===== src/rtl/bird_motion_ctrl.sv =====
// bird_motion_ctrl: bird row sequencing, IDLE/PLAY/DEAD game flow and score keeping
module bird_motion_ctrl #(
  parameter int ROWS       = 16,
  parameter int START_ROW  = 8,
  parameter int FALL_TICKS = 2,
  parameter int RISE_STEPS = 2
) (
  input  logic                    clk,
  input  logic                    reset,
  input  logic                    flap,
  input  logic                    tick,
  input  logic                    collide,
  input  logic                    pass,
  output logic [$clog2(ROWS)-1:0] bird_row,
  output logic [ROWS-1:0]         bird_onehot,
  output logic                    playing,
  output logic                    game_over,
  output logic [7:0]              score
);
  localparam int RW = $clog2(ROWS);
  localparam int FW = $clog2(FALL_TICKS + 1);
  localparam int PW = $clog2(RISE_STEPS + 1);
  localparam logic [RW-1:0] ROW_START = RW'(START_ROW);
  localparam logic [RW-1:0] ROW_LAST  = RW'(ROWS - 1);
  localparam logic [FW-1:0] FALL_LAST = FW'(FALL_TICKS - 1);
  localparam logic [PW-1:0] RISE_LOAD = PW'(RISE_STEPS);
  typedef enum logic [1:0] {IDLE, PLAY, DEAD} state_t;
  state_t state, state_n;
  logic [RW-1:0] row_n;
  logic [7:0] score_n;
  logic [FW-1:0] fall_cnt, fall_n, fall_v;
  logic [PW-1:0] rise_pend, rise_n, rise_v;
  always_ff @(posedge clk or posedge reset)
    if (reset) begin
      state     <= IDLE;
      bird_row  <= ROW_START;
      score     <= '0;
      fall_cnt  <= '0;
      rise_pend <= '0;
    end else begin
      state     <= state_n;
      bird_row  <= row_n;
      score     <= score_n;
      fall_cnt  <= fall_n;
      rise_pend <= rise_n;
    end
  // a flap is applied before the tick so that flap+tick in one cycle rises at once
  always_comb begin
    state_n = state;
    row_n   = bird_row;
    score_n = score;
    fall_n  = fall_cnt;
    rise_n  = rise_pend;
    rise_v  = flap ? RISE_LOAD : rise_pend;
    fall_v  = flap ? '0 : fall_cnt;
    case (state)
      IDLE: if (flap) begin
        state_n = PLAY;
        score_n = '0;
        fall_n  = '0;
        rise_n  = '0;
      end
      PLAY: if (collide) state_n = DEAD;
      else begin
        rise_n = rise_v;
        fall_n = fall_v;
        if (tick && |rise_v) begin
          row_n  = bird_row == '0 ? '0 : bird_row - 1'b1;
          rise_n = rise_v - 1'b1;
        end else if (tick && fall_v == FALL_LAST) begin
          fall_n  = '0;
          state_n = bird_row == ROW_LAST ? DEAD : PLAY;
          row_n   = bird_row == ROW_LAST ? bird_row : bird_row + 1'b1;
        end else if (tick) fall_n = fall_v + 1'b1;
        if (pass && score != 8'hff) score_n = score + 1'b1;
      end
      DEAD: if (flap) begin
        state_n = IDLE;
        row_n   = ROW_START;
        fall_n  = '0;
        rise_n  = '0;
      end
      default: state_n = IDLE;
    endcase
  end
  assign bird_onehot = {{(ROWS-1){1'b0}}, 1'b1} << bird_row;
  assign playing     = state == PLAY;
  assign game_over   = state == DEAD;
endmodule

===== config.mk =====
export PLATFORM = ihp-sg13g2
export DESIGN_NAME = bird_motion_ctrl
export DESIGN_NICKNAME = d
export VERILOG_FILES = /design/src/rtl/bird_motion_ctrl.sv
export SDC_FILE = /design/constraint.sdc
export NUM_CORES = 1
export LEC_CHECK = 0
export ABC_AREA = 1
export BUFFER_PORTS_ARGS = -buffer_cell sg13g2_buf_2
export CAP_MARGIN = 30
export CORE_MARGIN = 25
export CORE_UTILIZATION = 53
export DETAILED_ROUTE_END_ITERATION = 16
export PLACE_DENSITY = 0.9
export SLEW_MARGIN = 20
export SYNTH_ARGS = -nofsm -noshare
export SYNTH_HDL_FRONTEND = slang
export SYNTH_SLANG_ARGS = --single-unit

===== constraint.sdc =====
create_clock -name clk -period 1.4 [get_ports clk]
set_input_delay 0.35 -clock clk [delete_from_list [all_inputs] [get_ports clk]]
set_output_delay 0.35 -clock clk [all_outputs]
set_load 0.05 [all_outputs]

===== ihp-sg13g2_excerpts/config.mk =====
# Excerpt of ihp-sg13g2/config.mk
# The design's config.mk overrides what is set with ?=.
export DONT_USE_CELLS += \
sg13g2_lgcp_1 \
sg13g2_sighold \
sg13g2_slgcp_1 \
sg13g2_dfrbp_2
export CORE_MARGIN ?= 17.5
export PLACE_DENSITY ?= 0.65
export MIN_ROUTING_LAYER    ?= Metal2
export MAX_ROUTING_LAYER    ?= Metal5

===== ihp-sg13g2_excerpts/tech.lef =====
# Excerpt of ihp-sg13g2/lef/sg13g2_tech.lef
LAYER Metal2
  TYPE ROUTING ;
  DIRECTION VERTICAL ;
  PITCH 0.48 ;
  WIDTH 0.20 ;
END Metal2
LAYER Metal3
  TYPE ROUTING ;
  DIRECTION HORIZONTAL ;
  PITCH 0.42 ;
  WIDTH 0.20 ;
END Metal3
LAYER Metal4
  TYPE ROUTING ;
  DIRECTION VERTICAL ;
  PITCH 0.48 ;
  WIDTH 0.20 ;
END Metal4
LAYER Metal5
  TYPE ROUTING ;
  DIRECTION HORIZONTAL ;
  PITCH 0.42 ;
  WIDTH 0.20 ;
END Metal5
# Excerpt of ihp-sg13g2/lef/sg13g2_stdcell.lef
SITE CoreSite
  CLASS CORE ;
  SIZE 0.48 BY 3.78 ;
END CoreSite

===== ihp-sg13g2_excerpts/setRC.tcl =====
# Excerpt of ihp-sg13g2/setRC.tcl
# Resistance in kohm and capacitance in pF, per um of wire. Final timing uses extracted values instead.
set_layer_rc -layer Metal2 -resistance 2.53519E-03 -capacitance 1.69121E-04
set_layer_rc -layer Metal3 -resistance 1.54329E-03 -capacitance 1.82832E-04
set_layer_rc -layer Metal4 -resistance 6.31424E-04 -capacitance 1.66454E-04
set_layer_rc -layer Metal5 -resistance 6.84051E-04 -capacitance 8.57431E-05
set_wire_rc -signal -resistance 2.07259E-03 -capacitance 1.73072E-04
set_wire_rc -clock -resistance 2.48603E-03 -capacitance 1.44812E-04

===== ihp-sg13g2_excerpts/cells.lib =====
/* An excerpt, not the whole library; the values are those that the flow read. Cells: for some kinds
   of gate, the type with the most total area after synthesis (run 1). Some cells of the worst setup
   path after layout (run 1) are included. Some of that path's arcs have their delay table, in full.
   The other tables are samples, cut to their first index points. Other cells, attributes and tables
   are omitted. */
/* ihp-sg13g2/lib/sg13g2_stdcell_typ_1p20V_25C.lib */
library (sg13g2_stdcell_typ_1p20V_25C) {
  delay_model : table_lookup;
  capacitive_load_unit (1,pf);
  leakage_power_unit : "1pW";
  time_unit : "1ns";
  voltage_unit : "1V";
  input_threshold_pct_fall : 50;
  input_threshold_pct_rise : 50;
  nom_temperature : 25;
  nom_voltage : 1.2;
  output_threshold_pct_fall : 50;
  output_threshold_pct_rise : 50;
  slew_lower_threshold_pct_fall : 20;
  slew_lower_threshold_pct_rise : 20;
  slew_upper_threshold_pct_fall : 80;
  slew_upper_threshold_pct_rise : 80;
  operating_conditions (sg13g2_stdcell_typ_1p20V_25C) {
    process : 1;
    temperature : 25;
    voltage : 1.2;
  }
  lu_table_template (TIMING_DELAY_7x7ds1) {
    variable_1 : input_net_transition;
    variable_2 : total_output_net_capacitance;
  }
  power_lut_template (passive_POWER_7x1ds1) {
    variable_1 : input_transition_time;
  }
  cell (sg13g2_dfrbpq_1) {
    area : 48.9888;
    cell_leakage_power : 510.516;
    pin (Q) {
      direction : "output";
      function : "IQ";
    }
    pin (CLK) {
      direction : "input";
      capacitance : 0.00276968;
      internal_power () {
        rise_power (passive_POWER_7x1ds1) {
          index_1 ("0.0186, 0.0966, 0.174");
          values ( \
            "0.0110468, 0.0106605, 0.0106869" \
          );
        }
      }
    }
    pin (D) {
      direction : "input";
      capacitance : 0.00141962;
    }
    pin (RESET_B) {
      direction : "input";
      capacitance : 0.00508666;
    }
    ff (IQ,IQN) {
      clear : "RESET_B'";
      clocked_on : "CLK";
      next_state : "D";
    }
  }
  cell (sg13g2_dfrbpq_2) {
    area : 50.8032;
    pin (Q) {
      direction : "output";
      function : "IQ";
      timing () {
        related_pin : "CLK";
        timing_sense : non_unate;
        timing_type : rising_edge;
        cell_fall (TIMING_DELAY_7x7ds1) {
          index_1 ("0.0186, 0.0966, 0.174, 0.3294, 0.6408, 1.263, 2.5074");
          index_2 ("0.001, 0.0468, 0.078, 0.1296, 0.216, 0.36, 0.6");
          values ( \
            "0.166796, 0.229169, 0.264228, 0.321604, 0.417295, 0.576601, 0.841756", \
            "0.204373, 0.266674, 0.301771, 0.359087, 0.454836, 0.614001, 0.879566", \
            "0.229688, 0.291984, 0.327085, 0.384473, 0.480137, 0.639458, 0.904642", \
            "0.266348, 0.328652, 0.363775, 0.42114, 0.516847, 0.676008, 0.941281", \
            "0.317347, 0.379652, 0.414753, 0.472102, 0.567793, 0.727, 0.992259", \
            "0.386113, 0.448498, 0.483598, 0.540978, 0.636648, 0.795895, 1.06114", \
            "0.47277, 0.535037, 0.570129, 0.627507, 0.723248, 0.882508, 1.14765" \
          );
        }
      }
    }
    pin (CLK) {
      direction : "input";
      capacitance : 0.00277906;
    }
    pin (D) {
      direction : "input";
      capacitance : 0.00142328;
    }
    pin (RESET_B) {
      direction : "input";
      capacitance : 0.00513072;
    }
    ff (IQ,IQN) {
      clear : "RESET_B'";
      clocked_on : "CLK";
      next_state : "D";
    }
  }
  cell (sg13g2_nand2_1) {
    area : 7.2576;
    cell_leakage_power : 81.2456;
    pin (Y) {
      direction : "output";
      function : "!(A*B)";
    }
    pin (A) {
      direction : "input";
      capacitance : 0.00288593;
    }
    pin (B) {
      direction : "input";
      capacitance : 0.00297812;
    }
  }
  cell (sg13g2_nand3_1) {
    area : 9.072;
    pin (Y) {
      direction : "output";
      function : "!(A*B*C)";
      timing () {
        related_pin : "A";
        timing_sense : negative_unate;
        timing_type : combinational;
        cell_fall (TIMING_DELAY_7x7ds1) {
          index_1 ("0.0186, 0.0966, 0.174, 0.3294, 0.6408, 1.263, 2.5074");
          index_2 ("0.001, 0.0234, 0.039, 0.0648, 0.108, 0.18, 0.3");
          values ( \
            "0.0439296, 0.180243, 0.273306, 0.426913, 0.684112, 1.11264, 1.82685", \
            "0.0694206, 0.217081, 0.310674, 0.464647, 0.722055, 1.15111, 1.86538", \
            "0.0856332, 0.252329, 0.347774, 0.502035, 0.759518, 1.18809, 1.90242", \
            "0.108146, 0.311207, 0.416124, 0.575859, 0.834069, 1.2623, 1.97746", \
            "0.140848, 0.401689, 0.527262, 0.708536, 0.98259, 1.41476, 2.12781", \
            "0.187646, 0.531913, 0.692326, 0.915855, 1.23504, 1.70455, 2.43509", \
            "0.254861, 0.712685, 0.926169, 1.21319, 1.61689, 2.17871, 2.99382" \
          );
        }
      }
    }
    pin (A) {
      direction : "input";
      capacitance : 0.00287977;
    }
    pin (B) {
      direction : "input";
      capacitance : 0.00300949;
    }
    pin (C) {
      direction : "input";
      capacitance : 0.00297917;
    }
  }
  cell (sg13g2_nor2_1) {
    area : 7.2576;
    cell_leakage_power : 82.9235;
    pin (Y) {
      direction : "output";
      function : "!(A+B)";
      timing () {
        related_pin : "B";
        timing_sense : negative_unate;
        timing_type : combinational;
        cell_rise (TIMING_DELAY_7x7ds1) {
          index_1 ("0.0186, 0.0966, 0.174, 0.3294, 0.6408, 1.263, 2.5074");
          index_2 ("0.001, 0.0234, 0.039, 0.0648, 0.108, 0.18, 0.3");
          values ( \
            "0.0354437, 0.167884, 0.257977, 0.406183, 0.654438, 1.06774, 1.75696", \
            "0.0583183, 0.203188, 0.293381, 0.442158, 0.690831, 1.10461, 1.79402", \
            "0.0706742, 0.236449, 0.327929, 0.476635, 0.725244, 1.14, 1.82824", \
            "0.0875366, 0.294866, 0.395804, 0.54924, 0.798443, 1.21217, 1.90141", \
            "0.110238, 0.382659, 0.507416, 0.682432, 0.944948, 1.36212, 2.05097", \
            "0.139966, 0.503209, 0.664244, 0.885028, 1.19355, 1.64636, 2.34522", \
            "0.178398, 0.659607, 0.878351, 1.16965, 1.5666, 2.11326, 2.89652" \
          );
        }
      }
    }
    pin (A) {
      direction : "input";
      capacitance : 0.00304068;
    }
    pin (B) {
      direction : "input";
      capacitance : 0.00291906;
    }
  }
}

After elaboration in Yosys (flattened, before gate mapping):

Cells that the tools add are included.

* memories kept: 0
* output and inout port bits: 30
* word-level logic and storage cells: 68
* RAM bits: 0
* flip-flop bits (word level): 18
* latch bits: 0
* memory bits (read-only): 0
* input bits: 6

* bitwise operators: 0
* eq/ne operators: 14
* order comparisons: 0
* $add $sub $neg: 5
* reduce and logical (&&, ||, !) cells: 15
* shift-type cells: 1
* muxes and demuxes: 28
* div/mod/pow operators: 0
* $mul: 0

Operator list (count)
* $mux 2: 14
* $mux 4: 6
* $mux 8: 3
* $pmux 8 s2: 1
* $shl 1x4->16 const A: 1
* $add 8x1->8 const B: 1
* $ne 8x8->1 const B: 1
* $pmux 2 s2: 2
* $pmux 4 s2: 1
* $reduce_and 4->1: 2
* $ne 2x2->1 const B: 3
* $ne 3x3->1 const B: 2
* $pmux 2 s3: 1
* $reduce_bool 2->1: 3
* $reduce_and 5->1: 1
* $add 4x1->4 const B: 1
* $eq 2x1->1 const B: 2
* $eq 4x4->1 const B: 1
* $logic_not 4->1: 1
* $ne 2x1->1 const B: 2
* $reduce_or 2->1: 2
* $sub 4x1->4 const B: 1
* $logic_and 1x1->1: 3
* $ne 3x1->1 const B: 1
* other kinds (7): 7

Longest topological paths before layout:

Gate-level depths: netlist (run 1).

* depth in word-level cells: 7
* mapped depth: 9
* gate-level depth less buffers: 9

Worst setup path after synthesis (run 1):

No wires, ideal clock.

* path kind: flip-flop to output port
* start: register bird_row[3]
* end: output port bird_onehot[4]
* path buffers: 1
* slack: -0.232 ns
* arrival time: 1.282 ns
* stages on the path, launching flop included: 4
* required time: 1.050 ns
* path through: dfrbpq_1 > buf_1 > inv_1 > nor4_1

* longest elaborated chain between the ends: 1

Ends and longest elaborated chain
* start, declared: RTL line 14 `output logic [$clog2(ROWS)-1:0] bird_row,`
* start signal, assigned: RTL line 42 `bird_row <= row_n;`
* $shl 1x4->16: RTL line 86 `assign bird_onehot = {{(ROWS-1){1'b0}}, 1'b1} << bird_row;`
* end, declared: RTL line 15 `output logic [ROWS-1:0] bird_onehot,`

No other way between the ends.

Worst setup path after layout (run 1):

* start: register bird_row[0]
* end: output port bird_onehot[8]

The elaborated chain is that of the path after synthesis.

Cells and area after synthesis (run 1), for the excerpt's cell types:

Cells by type
* dfrbpq_1: count 18, area of all instances 881.8 µm²
* nand2_1: count 35, area of all instances 254.0 µm²
* nor2_1: count 22, area of all instances 159.7 µm²
* nand3_1: count 16, area of all instances 145.2 µm²
* other types (19): count 81, area of all instances 702.1 µm²
* all cells: count 172, area of all instances 2142.7 µm²

Worst setup path after layout (run 1), arc by arc:

Loads are pin plus wire capacitance. Wire resistance can move a delay away from a plain table lookup.

* path kind: flip-flop to output port
* launch clock arrival: 0.1927 ns

Arcs
* dfrbpq_2: arc CLK to Q, edges rise to fall, input wire delay 0.0000 ns, slew at the input 0.0592 ns, fanout 8, load 0.0413 pF, arc delay 0.2408 ns, output arrival 0.4334 ns
* inv_1: arc A to Y, edges fall to rise, input wire delay 0.0004 ns, slew at the input 0.0759 ns, fanout 4, load 0.0208 pF, arc delay 0.1063 ns, output arrival 0.5402 ns
* nand3_1: arc A to Y, edges rise to fall, input wire delay 0.0001 ns, slew at the input 0.1001 ns, fanout 3, load 0.0107 pF, arc delay 0.1343 ns, output arrival 0.6746 ns
* nor2_1: arc B to Y, edges fall to rise, input wire delay 0.0001 ns, slew at the input 0.1169 ns, fanout 2, load 0.0088 pF, arc delay 0.1140 ns, output arrival 0.7887 ns
* buf_2: arc A to X, edges rise to rise, input wire delay 0.0001 ns, slew at the input 0.1016 ns, fanout 1, load 0.0536 pF, arc delay 0.1755 ns, output arrival 0.9643 ns

* arrival time: 0.9650 ns
* required time: 1.0500 ns
* slack: 0.0850 ns

==> results of run 1 <==
[what timing repair did]
action	in CTS	in global routing
resized for setup	0	6
setup buffers	0	1
endpoints found under the setup margin	0	12
[worst max-delay path: stages, from the launching register on]
cell and delay, ns:
dfrbpq_2 0.24, inv_1 0.11, nand3_1 0.13, nor2_1 0.11
buf_2 0.18
[placed cells by master (no fill, tap or decap), types with 9 or more instances in the layout]
cell type and count:
buf_2 39, nand2_1 33, inv_1 23, nor2_1 21, nand3_1 16, nor3_1 16
dfrbpq_1 16, o21ai_1 10, buf_1 10, a21oi_1 9
[path summary, 6_finish.rpt]
kind	startpoint	cells after the start	slack [ns]	endpoint
setup reg to reg	score[0]	8	0.17	score[2]
max in group asynchronous	reset	4	0.55	bird_row[2]
min in group asynchronous	reset	2	0.45	rise_pend[0]
hold reg to reg	fall_cnt[1]	2	0.29	fall_cnt[1]
setup / recovery	bird_row[0]	4	0.08	bird_onehot[8]
hold / removal	fall_cnt[1]	2	0.29	fall_cnt[1]
[layer usage]
metal | vias up | wire length (µm) | track usage, %
Metal4 | 2 | 239 | 0
Metal3 | 56 | 1830 | 7.56
Metal2 | 599 | 2920 | 15.6
Metal1 | 677 | - | -
Metal5 | - | 21 | 0
[final cells by class]
cell class / count / area, µm²
Clock buffer: 5 / 45.4
Clock inverter: 2 / 10.9
Sequential cell: 18 / 885
Fill cell: 194 / 1170
Inverter: 25 / 147
Timing Repair Buffer: 47 / 425
Multi-Input combinational cell: 126 / 1120
[synth_stat cells]
master | n | share of area, %
nand2_1 | 35 | 12
nor2_1 | 22 | 7.5
inv_1 | 21 | 5.3
dfrbpq_1 | 18 | 41
nand3_1 | 16 | 6.8
nor3_1 | 16 | 6.8
o21ai_1 | 10 | 4.2
a21oi_1 | 9 | 3.8
inv_2 | 3 | 1.0
xnor2_1 | 3 | 2.0
a22oi_1 | 2 | 1.0
buf_2 | 2 | 0.85
nand2_2 | 2 | 1.0
nor2_2 | 2 | 1.0
nor2b_1 | 2 | 0.85
nor4_1 | 2 | 1.0
a21o_1 | 1 | 0.59
a221oi_1 | 1 | 0.68
buf_1 | 1 | 0.34
inv_4 | 1 | 0.51
nand2b_1 | 1 | 0.42
nand4_1 | 1 | 0.51
nor3_2 | 1 | 0.76
[stage by stage]
| step | utilization [%] | instance area (µm²) | total power [mW] | setup slack (ns) | TNS, ns |
|---|---|---|---|---|---|
| final | 69.3 | 2630 | 2.38 | 0.0850 | 0 |
| after global routing | 69.3 | 2630 | 2.53 | -0.0146 | -0.0257 |
| after floorplan | - | 2170 | 1.83 | -0.0956 | -0.714 |
| after global placement | 66.7 | 2530 | 2.13 | 0.0934 | 0 |
| after CTS | 68.3 | 2600 | 2.35 | 0.0260 | 0 |
| after detailed placement | 66.8 | 2540 | 2.16 | 0.0431 | 0 |
[state kept, by name, summed over array words and instances, names as in the netlist]
register,flops
score,8
bird_row,4
fall_cnt,2
rise_pend,2
state,2
[power groups by stage]
| stage | Combinational (mW) | Sequential [mW] | Clock (mW) |
|---|---|---|---|
| global route | 1.31 | 0.996 | 0.218 |
| finish | 1.21 | 0.982 | 0.191 |
| global placement | 1.15 | 0.978 | 0 |
| CTS | 1.19 | 0.972 | 0.194 |
| detailed placement | 1.18 | 0.985 | 0 |
| floorplan | 0.764 | 1.06 | 0 |
[kinds of logic after synthesis]
| logic type | share of synthesized area (%) |
|---|---|
| xor gates and xnor gates | 2.03 |
| buffers and inverters | 8.04 |
| and+or+nand+nor | 38.4 |
| AOI/OAI and AO/OA | 10.3 |
| DFF | 41.2 |
==> impl_metrics.tcl, run 1 <==
set metrics [dict create \
    grt_util_all_layers_pct 5.54 \
    drive_above_1_share_pct 26.0 \
    synthCells 172 \
    min_period_ns 1.32 \
    areaGrowthSynthToFinish_pct 22.9 \
    fp.dieH_um 114 \
    place_inst 215 \
    core_mm2 0.00380 \
    dpl.hpwl_mm 4.06 \
    fin_skew_ns 0.00709 \
    initial_utilization_pct 56.3 \
    ys_seq_area_share_pct 41.2 \
    diodes 0 \
    clockRootBuffer "buf_2" \
    drv_fanout 0 \
    grt-ovfl-total 0 \
    tightest_slew_ns 0.314 \
    intPower_mw 1.30 \
    relSlewSlack_pct 87.5 \
    grt_max_degree 9 \
    min_path_type "reg -> reg" \
    rsz0062_at_grt "true" \
    dieArea_mm2 0.0129 \
    switching_share_pct 45.5 \
    critPathLaunchType "flop" \
    first_iter_violations 101 \
    synth_area_per_cell_um2 12.5 \
    wl_per_cell_um 22.5 \
    grt_pass1_vias 1232 \
    drc_errors 0 \
    cts_tree "done" \
    period_share_pct 93.9 \
    powerDensity_mw_per_mm2 904 \
    maxSlewViolCount 0 \
    nets 229 \
    tap_cells 0 \
    fp.dieW_um 114 \
    vias_per_cell 5.98 \
    fmax_mhz 760 \
    vdd_ir_drop_max_mv 16.1 \
    cp-end-kind "output port" \
    status "finished clean" \
    crit_arrival_ns 0.97 \
    firstDrtPassIters 4 \
    p_leak_nw 87.0 \
    postRouteAntennaNets 0 \
    grt_pass1_wl_mm 7.81 \
    boundaryPins 36 \
    p_switching_mw 1.08 \
    final-setup-viol-count 0 \
    ys_types 23 \
    p_clk_share_pct 8.0 \
    stdcell_count 223 \
    numClockSinks 18 \
    whs_ns 0.289 \
    gp_congestion 0.513 \
    antenna_found_initial 0 \
    path_class "reg -> out" \
    hold_buffers 0 \
    clkSlewWorstSetupHoldPaths_ns 0.06 \
    htreeDepth 2 \
    required_ns 1.05 \
    yosysWarnings 1 \
    portBuffers 35 \
    synth-seq-cells 18 \
    critPathMaxFanout 8 \
    vias 1334 \
    clk_latency_ns 0.19 \
    seq_power_share_pct 41.2 \
    syn-cell-area_mm2 0.00214 \
    maxCapViolations 0 \
    clockBufferDepth 2 \
    num_rows 16 \
    wirelength_mm 5.01 \
    hold_viol_final 0 \
    syn-num-nets 178 \
    numCtsBuffers 5 \
    combPwrFrac_pct 50.8 \
]
(Power assumes the default switching activity.)
==> inputs of run 2 (changes only) <==
CELL_PAD_IN_SITES_DETAIL_PLACEMENT = 0   (was not set)
CELL_PAD_IN_SITES_GLOBAL_PLACEMENT = 1   (was not set)
CORE_UTILIZATION = 39   (was 53)
PLACE_DENSITY = 0.89   (was 0.9)
==> run 2 against run 1 <==
Sequential power is essentially flat. Flip-flop and latch count is the same. Largest cell class unchanged. Count of clock-buffer cells in the layout is the same. Design area grew 0.76%.
==> impl_metrics.tcl, run 2 (synthesis gave the netlist of run 1 again) <==
set metrics [dict create \
    status "finished clean" \
    powerDensity_mw_per_mm2 915 \
    reg_top3 "score x8, bird_row x4" \
    firstDrtPassIters 4 \
    fillCellCount 321 \
    maxSlewViolCount 0 \
    wl_per_cell_um 20.4 \
    drc_errors 0 \
    numClockSinks 18 \
    crit_chain "inv_1 > nand3_1 > nor2_1 > buf_4" \
    critical-path-slowest-cell "dfrbpq_1" \
    hold_viol_final 0 \
    clockRootBuffer "buf_4" \
    p_leak_nw 175 \
    min_path_type "reg -> reg" \
    regMostFlops "score" \
    p_switching_mw 1.07 \
    dieArea_mm2 0.0154 \
    vias 1224 \
    multiInputGateArea_mm2 0.00112 \
    rsz0062_at_grt "true" \
    critPathLaunchType "flop" \
    post-route-util_pct 50.3 \
    cp-end-kind "output port" \
    grt_max_degree 9 \
    maxCapViolations 0 \
    drive_above_1_share_pct 24.7 \
    whs_ns 0.293 \
    regArea_um2 882 \
    numCtsBuffers 5 \
    combPwrFrac_pct 49.4 \
    fmax_mhz 748 \
    period_share_pct 95.4 \
    clockBufferDepth 2 \
    final-setup-viol-count 0 \
    core_mm2 0.00527 \
    power_mw 2.43 \
    fp.dieH_um 124 \
    grt_pass1_vias 1200 \
    fin_area_mm2 0.00265 \
    stdcell_count 223 \
    htreeDepth 2 \
    wirelength_mm 4.56 \
    vias_per_cell 5.49 \
    relSlewSlack_pct 88.9 \
    dpl.hpwl_mm 3.66 \
    areaGrowthSynthToFinish_pct 23.9 \
    drv_fanout 0 \
    clk_latency_ns 0.19 \
    first_iter_violations 56 \
    grt_pass1_wl_mm 7.16 \
    place_inst 215 \
    path_class "reg -> out" \
    boundaryPins 36 \
    nets 229 \
    critPathMaxFanout 8 \
    postPlaceCellArea_mm2 0.00254 \
    slowest_delay_ns 0.25 \
    intPower_mw 1.36 \
    initial_utilization_pct 40.6 \
    cts_tree "done" \
    largest_reg_flops 8 \
    clkSlewWorstSetupHoldPaths_ns 0.04 \
    fin_skew_ns 0.00425 \
    antenna_found_initial 0 \
    vdd_ir_drop_max_mv 18.4 \
    fp.dieW_um 124 \
    grt-ovfl-total 0 \
    tightest_slew_ns 0.279 \
    tap_cells 0 \
    grt_util_all_layers_pct 4.13 \
    final_cell_mix "nand2_1 (34), buf_2 (34), inv_1 (23), nor2_1 (21), dfrbpq_1 (18)" \
    seq_power_share_pct 40.4 \
    min_period_ns 1.34 \
    gp_congestion 0.515 \
    num_rows 19 \
    required_ns 1.05 \
    postRouteAntennaNets 0 \
    crit_arrival_ns 0.99 \
    p_clk_share_pct 10.3 \
    diodes 0 \
    portBuffers 35 \
    switching_share_pct 44.0 \
]
[run 2: changes by cell type in the layout (fill, tap and decap cells not counted)]
cell	previous run	this run
nand2_2	4	3
buf_2	39	34
nand2_1	33	34
dfrbpq_1	16	18
dfrbpq_2	2	0
buf_4	3	8
[run 2: timing repair]
action	4_1_cts	5_1_grt
setup buffers	0	1
hold buffers	0	0
gates resized for setup	0	3
endpoints found under the hold margin	0	0
endpoints found under the setup margin	0	8
[run 2: final cells by class]
type                       instances  share of cell area (%)
clock inverter                     2                   0.410
multi-input combinational        126                    42.1
clock buffer                       5                    2.73
sequential                        18                    33.2
timing repair buffer              47                    16.0
inverter                          25                    5.54
[run 2: power groups by stage]
stage                     clock network, mW  registers [mW]  logic (mW)
after CTS                             0.261           0.979        1.19
after global routing                  0.281           0.999        1.31
after detailed placement                  0           0.987        1.18
final                                 0.249           0.981        1.20
after floorplan                           0            1.06       0.764
after global placement                    0           0.986        1.19
[run 2: routing by layer]
layer | up-vias | wire [µm] | GRT usage [%]
Metal1 | 676 | - | -
Metal2 | 538 | 2390 | 10.0
Metal3 | 10 | 2150 | 6.82
Metal4 | 0 | 21 | 0
Metal5 | - | 0 | 0
[run 2: worst paths after layout]
path | start | end | slack (ns) | cells past startpoint
worst min-delay path | fall_cnt[1] | fall_cnt[1] | 0.29 | 2
max in group asynchronous | reset | score[2] | 0.70 | 3
worst min register to register | fall_cnt[1] | fall_cnt[1] | 0.29 | 2
worst max register to register | score[0] | score[1] | 0.19 | 8
worst max-delay path | bird_row[0] | bird_onehot[8] | 0.06 | 4
min in group asynchronous | reset | score[6] | 0.49 | 2
[run 2: metrics by stage]
step	setup WS, ns	TNS, ns
floorplan	-0.0956	-0.714
global placement	0.145	0
detailed placement	0.122	0
CTS	0.0436	0
global route	-0.0174	-0.0255
finish	0.0638	0
[run 2: critical path, delay by kind of cell (launching register included)]
kind	cells	cell delay, ns
flops	1	0.25
buf+inv	2	0.28
simple gates	2	0.27
==> inputs of run 3 (changes only) <==
PLACE_DENSITY = not set   (was 0.89)
PLACE_DENSITY_LB_ADDON = 0.1   (was not set)
SKIP_LAST_GASP = 1   (was not set)
==> run 3 against run 2 <==
Via count rose by 0.33%. Wire length rose by 6.8%. Critical path depth did not move. First-iteration DRC count rose by 45%. Non-clock buffer count rose by 2. Sequential power rose by 1%. Worst setup slack improved by 0.043 ns. Global-route usage rose by 0.45 points. Critical endpoint is now bird_onehot[0]. Combinational power barely moved. Die area did not move.
==> impl_metrics.tcl, run 3 (synthesis gave the netlist of run 1 again) <==
set metrics [dict create \
    status "finished clean" \
    vias 1228 \
    combPwrFrac_pct 48.8 \
    vdd_ir_drop_max_mv 21.6 \
    crit_path_end "bird_onehot[0]" \
    clk_latency_ns 0.19 \
    power_mw 2.44 \
    relSlewSlack_pct 86.9 \
    final_cell_mix "buf_2 (35), nand2_1 (33), inv_1 (23), nor2_1 (21)" \
    fin_ws_ns 0.107 \
    reg_top3 "score x8, bird_row x4" \
    hold_viol_final 0 \
    reg2reg_slack_ns 0.21 \
    drv_fanout 0 \
    antenna_found_initial 0 \
    postRouteAntennaNets 0 \
    core_mm2 0.00527 \
    dieArea_mm2 0.0154 \
    fp.dieW_um 124 \
    p_switching_mw 1.08 \
    p_leak_nw 168 \
    portBuffers 35 \
    largest_reg_flops 8 \
    reg2regPathDepth 8 \
    diodes 0 \
    boundaryPins 36 \
    final_common_cell "buf_2" \
    tap_cells 0 \
    critPathMaxFanout 8 \
    clkSlewWorstSetupHoldPaths_ns 0.04 \
    post-route-util_pct 50.5 \
    final-setup-viol-count 0 \
    dpl.hpwl_mm 3.91 \
    seq_power_share_pct 40.6 \
    firstDrtPassIters 4 \
    maxCapViolations 0 \
    period_share_pct 92.4 \
    whs_ns 0.288 \
    fp.dieH_um 124 \
    r2r-start "bird_row[1]" \
    r2r-end "bird_row[1]" \
    regMostFlops "score" \
    switching_share_pct 44.3 \
    drive_above_1_share_pct 25.3 \
    areaGrowthSynthToFinish_pct 24.3 \
    wirelength_mm 4.87 \
    grt-ovfl-total 0 \
    startpoint "bird_row[0]" \
    crit_arrival_ns 0.94 \
    powerDensity_mw_per_mm2 917 \
    nets 231 \
    cts_tree "done" \
    intPower_mw 1.36 \
    path_class "reg -> out" \
    tightest_slew_ns 0.329 \
    min_path_type "reg -> reg" \
    wl_per_cell_um 21.6 \
    htreeDepth 2 \
    maxSlewViolCount 0 \
    fin_skew_ns 0.00307 \
    grt_pass1_wl_mm 7.87 \
    p_clk_share_pct 10.6 \
    vias_per_cell 5.46 \
    drc_errors 0 \
    cp-end-kind "output port" \
    rsz0062_at_grt "false" \
    fmax_mhz 773 \
    grt_pass1_vias 1253 \
    num_rows 19 \
    required_ns 1.05 \
    grt_max_degree 9 \
    place_ws_ns 0.0676 \
    critPathLaunchType "flop" \
    clockBufferDepth 2 \
    clockRootBuffer "buf_4" \
    min_period_ns 1.29 \
    numCtsBuffers 5 \
    grt_util_all_layers_pct 4.57 \
    initial_utilization_pct 40.6 \
    gp_congestion 0.477 \
    first_iter_violations 81 \
    numClockSinks 18 \
]
[run 3: cell types whose count changed in the layout (fill, tap and decap cells not counted), sizes merged]
cell	previous run	this run
buf	52	54
[run 3: routing by layer]
metal	vias up	wire, µm	global-route usage, %
Metal1	686	-	-
Metal2	531	3040	13.1
Metal3	11	1790	6.08
Metal4	0	39	0
Metal5	-	0	0
[run 3: worst max-delay path, stage by stage, from the launching register on]
cell and delay, ns:
dfrbpq_2 0.24, inv_1 0.11, nand3_1 0.13, nor2_1 0.11, buf_2 0.17
[run 3: area by class of cell]
cell class	count	area [µm²]
inverters	25	147
clock inverters	2	10.9
fillers	348	2610
multi-input cells	126	1120
flip-flops and latches	18	885
clock buffers	5	72.6
repair buffers	49	426
[run 3: worst min-delay path by stage]
stage / start / end / slack (ns) / cells after the start
3_5_place_dp: fall_cnt[1] / fall_cnt[1] / 0.28 / 2
6_report: fall_cnt[1] / fall_cnt[1] / 0.29 / 2
4_1_cts: fall_cnt[1] / fall_cnt[1] / 0.29 / 2
2_1_floorplan: fall_cnt[1] / fall_cnt[1] / 0.26 / 2
3_3_place_gp: fall_cnt[1] / fall_cnt[1] / 0.29 / 2
5_1_grt: fall_cnt[1] / fall_cnt[1] / 0.31 / 2
[run 3: power by group through the flow]
stage	clock [mW]	combinational [mW]	sequential, mW
after floorplan	0	0.764	1.06
after global placement	0	1.18	0.990
after detailed placement	0	1.19	0.993
after CTS	0.268	1.19	0.985
after global routing	0.289	1.33	1.01
final	0.258	1.19	0.992
[run 3: stage by stage]
stage | setup TNS, ns | instances | instance area [µm²]
finish | 0 | 225 | 2660
global route | 0 | 225 | 2660
CTS | 0 | 223 | 2630
detailed placement | 0 | 216 | 2550
global placement | 0 | 216 | 2550
floorplan | -0.714 | 172 | 2170
[run 3: what timing repair did]
item	4_1_cts	5_1_grt
resized for setup	0	5
endpoints found under the setup margin	0	12
hold buffers	0	0
endpoints found under the hold margin	0	0
setup buffers	0	2
